### src/rtl/nn_job_scheduler.sv
// nn_job_scheduler: runs one inference job at a time, RX frame buffer -> loader -> NN -> TX reply.
// Optional NN watchdog (abort + timeout counter) is built only when NN_JOB_WATCHDOG_EN is defined.

module nn_job_scheduler #(
  parameter int RESULT_W       = 8,
  parameter int TIMEOUT_CYCLES = 65535
) (
  input  logic                ACLK,
  input  logic                ARESET,
  input  logic                FRAME_READY,
  input  logic [0:31]         SRC_IP_ADDRESS_IP,
  input  logic [0:47]         SRC_MAC_ADDRESS_IP,
  input  logic [0:15]         SRC_UDP_PORT_IP,
  output logic                RX_BUSY,
  output logic                LOAD_START,
  input  logic                LOAD_DONE,
  output logic                NN_START,
  input  logic                NN_DONE,
  input  logic [RESULT_W-1:0] NN_RESULT,
  output logic                NN_ABORT,
  output logic                TX_VALID,
  input  logic                TX_READY,
  output logic [RESULT_W-1:0] TX_RESULT,
  output logic [0:31]         SRC_IP_ADDRESS_NN,
  output logic [0:47]         SRC_MAC_ADDRESS_NN,
  output logic [0:15]         SRC_UDP_PORT_NN,
  output logic [15:0]         DROP_COUNT,
  output logic [7:0]          TIMEOUT_COUNT
);

  typedef enum logic [1:0] {
    S_IDLE  = 2'd0,
    S_LOAD  = 2'd1,
    S_INFER = 2'd2,
    S_SEND  = 2'd3
  } state_t;

  state_t r_state;
  state_t r_prev_state;
  state_t w_next_state;

  logic                r_pend_valid;
  logic [0:31]         r_pend_ip;
  logic [0:47]         r_pend_mac;
  logic [0:15]         r_pend_port;
  logic [0:31]         r_ip_nn;
  logic [0:47]         r_mac_nn;
  logic [0:15]         r_port_nn;
  logic [RESULT_W-1:0] r_tx_result;
  logic [15:0]         r_drop_count;

  logic w_frame_accept;
  logic w_frame_drop;
  logic w_start_job;
  logic w_wd_expire;

  assign w_start_job    = (r_state == S_IDLE) && r_pend_valid;
  assign w_frame_accept = FRAME_READY && !RX_BUSY;
  assign w_frame_drop   = FRAME_READY && RX_BUSY;

`ifdef NN_JOB_WATCHDOG_EN
  logic [31:0] r_wd_cnt;
  logic [7:0]  r_timeout_count;

  // NN_DONE on the expiry cycle wins, so it masks the abort.
  assign w_wd_expire = (r_state == S_INFER) && !NN_DONE && (r_wd_cnt == 32'(TIMEOUT_CYCLES));

  always_ff @(posedge ACLK or posedge ARESET) begin
    if (ARESET) begin
      r_wd_cnt        <= '0;
      r_timeout_count <= '0;
    end else begin
      if ((r_state == S_LOAD) && LOAD_DONE) begin
        r_wd_cnt <= '0;
      end else if (r_state == S_INFER) begin
        r_wd_cnt <= r_wd_cnt + 32'd1;
      end
      if (w_wd_expire && (r_timeout_count != 8'hFF)) begin
        r_timeout_count <= r_timeout_count + 8'd1;
      end
    end
  end

  assign NN_ABORT      = w_wd_expire;
  assign TIMEOUT_COUNT = r_timeout_count;
`else
  assign w_wd_expire   = 1'b0;
  assign NN_ABORT      = 1'b0;
  assign TIMEOUT_COUNT = '0;
`endif

  // NOTE: sequential state uses non-blocking (<=) so every register samples pre-edge values;
  // blocking assignments here would make results depend on statement order.
  always_ff @(posedge ACLK or posedge ARESET) begin
    if (ARESET) begin
      r_state      <= S_IDLE;
      r_prev_state <= S_IDLE;
    end else begin
      r_state      <= w_next_state;
      r_prev_state <= r_state;
    end
  end

  always_comb begin
    // NOTE: default assignment first so every path drives w_next_state and no latch is inferred.
    w_next_state = r_state;
    case (r_state)
      S_IDLE:  if (r_pend_valid) w_next_state = S_LOAD;
      S_LOAD:  if (LOAD_DONE)    w_next_state = S_INFER;
      S_INFER: begin
        if (NN_DONE)          w_next_state = S_SEND;
        else if (w_wd_expire) w_next_state = S_IDLE;
      end
      S_SEND:  if (TX_READY)     w_next_state = S_IDLE;
      default: w_next_state = S_IDLE;
    endcase
  end

  // Start pulses fire only on the first cycle of their state, detected via the previous state.
  always_comb begin
    RX_BUSY    = r_pend_valid || (r_state == S_LOAD);
    LOAD_START = (r_state == S_LOAD)  && (r_prev_state != S_LOAD);
    NN_START   = (r_state == S_INFER) && (r_prev_state != S_INFER);
    TX_VALID   = (r_state == S_SEND);
  end

  always_ff @(posedge ACLK or posedge ARESET) begin
    if (ARESET) begin
      r_pend_valid <= 1'b0;
      r_pend_ip    <= '0;
      r_pend_mac   <= '0;
      r_pend_port  <= '0;
      r_ip_nn      <= '0;
      r_mac_nn     <= '0;
      r_port_nn    <= '0;
      r_tx_result  <= '0;
      r_drop_count <= '0;
    end else begin
      if (w_frame_accept) begin
        r_pend_valid <= 1'b1;
        r_pend_ip    <= SRC_IP_ADDRESS_IP;
        r_pend_mac   <= SRC_MAC_ADDRESS_IP;
        r_pend_port  <= SRC_UDP_PORT_IP;
      end else if (w_start_job) begin
        r_pend_valid <= 1'b0;
      end

      if (w_start_job) begin
        r_ip_nn   <= r_pend_ip;
        r_mac_nn  <= r_pend_mac;
        r_port_nn <= r_pend_port;
      end

      if ((r_state == S_INFER) && NN_DONE) begin
        r_tx_result <= NN_RESULT;
      end

      if (w_frame_drop && (r_drop_count != 16'hFFFF)) begin
        r_drop_count <= r_drop_count + 16'd1;
      end
    end
  end

  assign TX_RESULT          = r_tx_result;
  assign SRC_IP_ADDRESS_NN  = r_ip_nn;
  assign SRC_MAC_ADDRESS_NN = r_mac_nn;
  assign SRC_UDP_PORT_NN    = r_port_nn;
  assign DROP_COUNT         = r_drop_count;

endmodule

### config.mk
export PLATFORM = asap7
export DESIGN_NAME = nn_job_scheduler
export DESIGN_NICKNAME = d
export VERILOG_FILES = /design/src/rtl/nn_job_scheduler.sv
export SDC_FILE = /design/constraint.sdc
export NUM_CORES = 1
export LEC_CHECK = 0
export BUFFER_PORTS_ARGS = -buffer_cell BUFx4_ASAP7_75t_R
export CAP_MARGIN = 20
export CORE_MARGIN = 1
export CORE_UTILIZATION = 46
export CORNER = TC
export CTS_CLUSTER_SIZE = 40
export DETAILED_ROUTE_END_ITERATION = 8
export PLACE_DENSITY = 0.71
export SYNTH_ARGS = -nofsm -noshare
export SYNTH_HDL_FRONTEND = slang
export SYNTH_SLANG_ARGS = --single-unit
### constraint.sdc
# times in ps, capacitances in fF
create_clock -name ACLK -period 1559 [get_ports ACLK]
set_clock_uncertainty 15 [all_clocks]
set_input_delay 0 -clock ACLK [delete_from_list [all_inputs] [get_ports ACLK]]
set_output_delay 0 -clock ACLK [all_outputs]
set_load 0.5 [all_outputs]
# --- Word-level counts from Yosys, hierarchy flattened ---
# Index checks and enable logic that the tools add are counted.
totals:
  regBits: 221
op_classes:
  n_eq_ne: 10
  mux: 7
  reduce_logical: 12
  addsub: 1
op_table:
  columns: ["operator", "n"]
  rows:
  - ["16-bit by 1-bit adder with 16-bit output, second input constant", 1]
  - ["16-bit != test, second input constant", 1]
  - ["2-bit 2-to-1 mux", 4]
  - ["2-bit != test, second input constant", 4]
  - ["2-bit case mux with 4 select lines", 1]
  - ["1-bit logical AND", 7]
  - ["2-bit equality test, second input constant", 2]
  - ["2-bit by 1-bit != test with 1-bit output, second input constant", 2]
  - ["4-bit AND reduction", 1]
  - ["2-bit by 1-bit equality test with 1-bit output, second input constant", 1]
  - ["2-bit logical NOT", 1]
  - ["1-bit 2-to-1 mux", 2]
  - ["2-bit nonzero test", 1]
  - ["1-bit logical NOT", 1]
  - ["1-bit logical OR", 1]

# --- Logic depth before layout (Yosys ltp) ---
logic_depth:
  ltp_word: 5
  mapped_depth: 8
  mapped_depth_nobuf: 6

# --- Least setup slack after synthesis ---
# OpenSTA, ideal clock, no wires.
synth_timing:
  kind: "register -> register"
  from: "register r_drop_count[12], in the netlist DROP_COUNT[12]"
  to: "register r_drop_count[2], in the netlist DROP_COUNT[2]"
  setup_slack_ps: 1275.9
  n_path_buf: 0
  t_required_ps: 1515.7
  synth_period_minus_slack_ps: 283.1
  t_arrival_ps: 239.8
  path_stages_with_launch: 6
  path_cell_list: "DFFASRHQNx1 > OR4x2 > OR4x1 > AND3x1 > AND3x1 > XNOR2x1"
synth_via:
  elab_chain_len: 2
synth_rtl:
  columns: ["element", "line", "rtl"]
  rows:
  - ["from (decl)", "50", "logic [15:0] r_drop_count;"]
  - ["from (signal assigned)", "159", "r_drop_count <= r_drop_count + 16'd1;"]
  - ["16-bit != test", "158", "if (w_frame_drop && (r_drop_count != 16'hFFFF)) begin"]
  - ["1-bit logical AND", "158", null]
# No other way between the ends.
# A chain may end at the register's enable or synchronous reset.

# --- Worst setup path in the final report ---
layout_timing:
  from: "register r_state[1]"
  to: "register r_ip_nn, in the netlist SRC_IP_ADDRESS_NN[3]"
layout_via:
  elab_chain_len: 2
layout_rtl:
  columns: ["element", "line", "rtl"]
  rows:
  - ["from (decl)", "38", "state_t r_state;"]
  - ["from (signal assigned)", "99", "r_state <= w_next_state;"]
  - ["2-bit logical NOT", "57", "assign w_start_job = (r_state == S_IDLE) && r_pend_valid;"]
  - ["1-bit logical AND", "57", null]
  - ["to (signal assigned)", "149", "r_ip_nn <= r_pend_ip;"]
  - ["to (decl)", "46", "logic [0:31] r_ip_nn;"]
# No other way between the ends.

==> results.ini <==
[yosys]
synth_cell_type_count = 27
synth.avg_cell_area_um2 = 0.159
yosys.area.top_type = DFFASRHQNx1
synth_top_area_share_pct = 60.4
synthTopCellsByArea = DFFASRHQNx1 (60%), OA21x2 (15%), NAND2x1 (13%)
ys_ff_latch = 221
yosysWarnings = 1
ys_seq_area_share_pct = 60.4
synth_cells = 871
netlist_area_um2 = 139

[place]
dp_hpwl_mm = 1.80
dp_cells = 1410
portBuffers = 233
gp_congestion = 0.547

[worst_setup_path]
reg2reg_slack_ps = 1151
cp-start-kind = flip-flop
worst-setup-path-type = flip-flop to flip-flop
worstPathRequired_ps = 1619
crit_fanout = 89
reg2reg_from = r_state[1]
critPathCaptureType = flip-flop
timing.rr.end = SRC_IP_ADDRESS_NN[3]
arrival_ps = 468
rr_worst_depth = 6

[floorplan]
die_y_um = 19.4
num_rows = 64
initial_core_util_pct = 46.3
die_area_um2 = 375
core_area_um2 = 300
die_w_um = 19.4
io_pins = 243

[global_routing]
grt_max_degree = 194
grt_usage_pct = 9.29
grt_pass1_wl_mm = 4.63
grt_overflow = 0
grt_pass1_vias = 9873

[routing]
drt_pass1_iterations = 4
drt-total-wl_mm = 3.60
vias = 12100
wl_m3_mm = 1.93
m4_wirelength_um = 390
drt-m2-wl_mm = 1.12
routed_via_density = 5.80
post_drt_wl_per_cell_um = 1.73
final_antenna_net_count = 0
drt_first_iter_violations = 382
drc = 0

[cts]
cts_tree = built
clockBufferDepth = 3
clockRootBuffer = BUFx4
cts_sinks = 221
cts_setup_buffers = 0
cts_htree_levels = 1
clk_latency_ps = 97
cts_buffers = 26
path_clk_slew_ps = 16
cts_resized = 0

[finish]
fillers = 1217
seqCellArea_um2 = 83.8
syn_to_final_growth_pct = 63.6
instances_no_fill = 2081
multi_input_area_um2 = 44.9
n_antenna_cell = 0
drive_above_1_share_pct = 57.7
final_nets = 2046

[timing]
tns_ps = 0
drv_slew = 0
fmax_mhz = 2450
period_share_pct = 26.2
fin_crit_ps = 408
tightest_slew_ps = 190
finalHoldViolations = 0
grt_setup_unrepaired = false
finalSetupViolCount = 0
relSlewSlack_pct = 40.7

[run]
maxCapViolCount = 0

[min_path]
hp-start = SRC_MAC_ADDRESS_IP[35]
whs_path_depth = 7
hold_path_class = primary input to flip-flop
holdPathEnd = r_pend_mac[35]

[power]
p_leak_nw = 177
power_density_nw_per_um2 = 3850
peakVddDrop_uv = 1630

[status]
status = complete, no violations

## sequential cells by signal, indices dropped and copies added (netlist names)
name	cells
r_prev_state	2
r_pend_ip	32
TX_RESULT	8
SRC_UDP_PORT_NN	16
r_pend_valid	1
r_state	2
r_pend_port	16
DROP_COUNT	16
SRC_IP_ADDRESS_NN	32
r_pend_mac	48
SRC_MAC_ADDRESS_NN	48
## placed cells by master (no fill, tap or decap)
cell type,instances
OR2x2,1
OR3x1,6
OA21x2,203
INVx2,1
OR5x1,4
OR4x2,2
NOR2x1,3
BUFx3,2
AND2x2,1
TIELOx1,9
BUFx8,33
AO21x1,3
BUFx24,4
NOR3x1,1
INVx1,129
AND4x1,1
AND3x1,4
XNOR2x1,6
BUFx2,628
OA211x2,3
NAND2x1,205
OR4x1,9
BUFx4,236
BUFx10,5
AOI21x1,1
DFFASRHQNx1,221
INVx4,2
XNOR2x2,6
OAI21x1,3
TIEHIx1,221
## stage by stage
step / worst slack (ps) / power (mW) / cell area (um^2) / utilization, % / hold slack (ps)
after floorplan: 937 / 0.559 / 149 / - / -4.33
after detailed placement: 1209 / 0.644 / 173 / 57.7 / 19.7
after global placement: 1215 / 0.640 / 173 / 57.7 / 19.6
after global routing: 1136 / 0.901 / 227 / 75.8 / -1.22
final: 1151 / 0.873 / 227 / 75.8 / 3.06
after CTS: 1189 / 0.837 / 201 / 67.2 / -83.2
## critical path, cell delays in order (launching register included)
cell and delay (ps):
DFFASRHQNx1 90, AND3x1 32, BUFx10 30, BUFx24 39, BUFx24 49, NAND2x1 35
OA21x2 27
## cell type report
type	instances	share of cell area, %
clock buffer	45	3.10
inverter	132	2.59
multi-input combinational	462	19.8
sequential	221	36.9
tap	128	1.64
tie	230	4.43
timing repair buffer	863	31.5
## logic make-up after synthesis
family / synth area share, %
buf+inv: 7.19
other cells: 0.0630
xor+xnor: 1.45
simple gates: 15.2
flops: 60.4
compound gates: 15.7
## how the worst max path moves through the flow
stage	to	slack, ps	from	cells past startpoint
after floorplan	DROP_COUNT[0]	937	ARESET	1
after global placement	r_pend_port[5]	1215	r_state[1]	5
after detailed placement	r_pend_port[8]	1209	r_state[1]	5
after CTS	r_pend_mac[41]	1189	r_state[1]	6
after global routing	SRC_IP_ADDRESS_NN[15]	1136	r_state[1]	6
final	SRC_IP_ADDRESS_NN[3]	1151	r_state[1]	6
## what timing repair did
item	4_1_cts	5_1_grt
endpoints found under the hold margin	221	221
hold buffers	294	328
setup endpoints to repair	0	0
## metal layers
| layer | up-vias | GRT usage (%) | part of all wire, % |
|---|---|---|---|
| M7 | - | 0 | 0 |
| M6 | 0 | 0 | 0 |
| M2 | 6448 | 21.1 | 31 |
| M1 | 4593 | - | - |
| M5 | 0 | 2.60 | 4.6 |
| M4 | 182 | 3.20 | 11 |
| M3 | 853 | 18.9 | 54 |
## cell usage after synthesis (all sizes together)
cell	instances
TIELO	1
OR5	4
BUF	54
NOR3	1
AO21	3
OA211	3
NAND2	205
AND4	1
AOI21	1
AND3	4
OR4	11
TIEHI	1
OAI21	3
OR3	6
XNOR2	12
DFFASRHQN	221
NOR2	3
AND2	1
OR2	1
INV	132
OA21	203
## where the power goes
group | switching [mW] | total, mW | internal (mW)
Combinational | 0.157 | 0.399 | 0.242
Clock | 0.0581 | 0.143 | 0.0845
Sequential | 0.0504 | 0.332 | 0.282
Note: power is estimated with default switching activity, not from simulation.
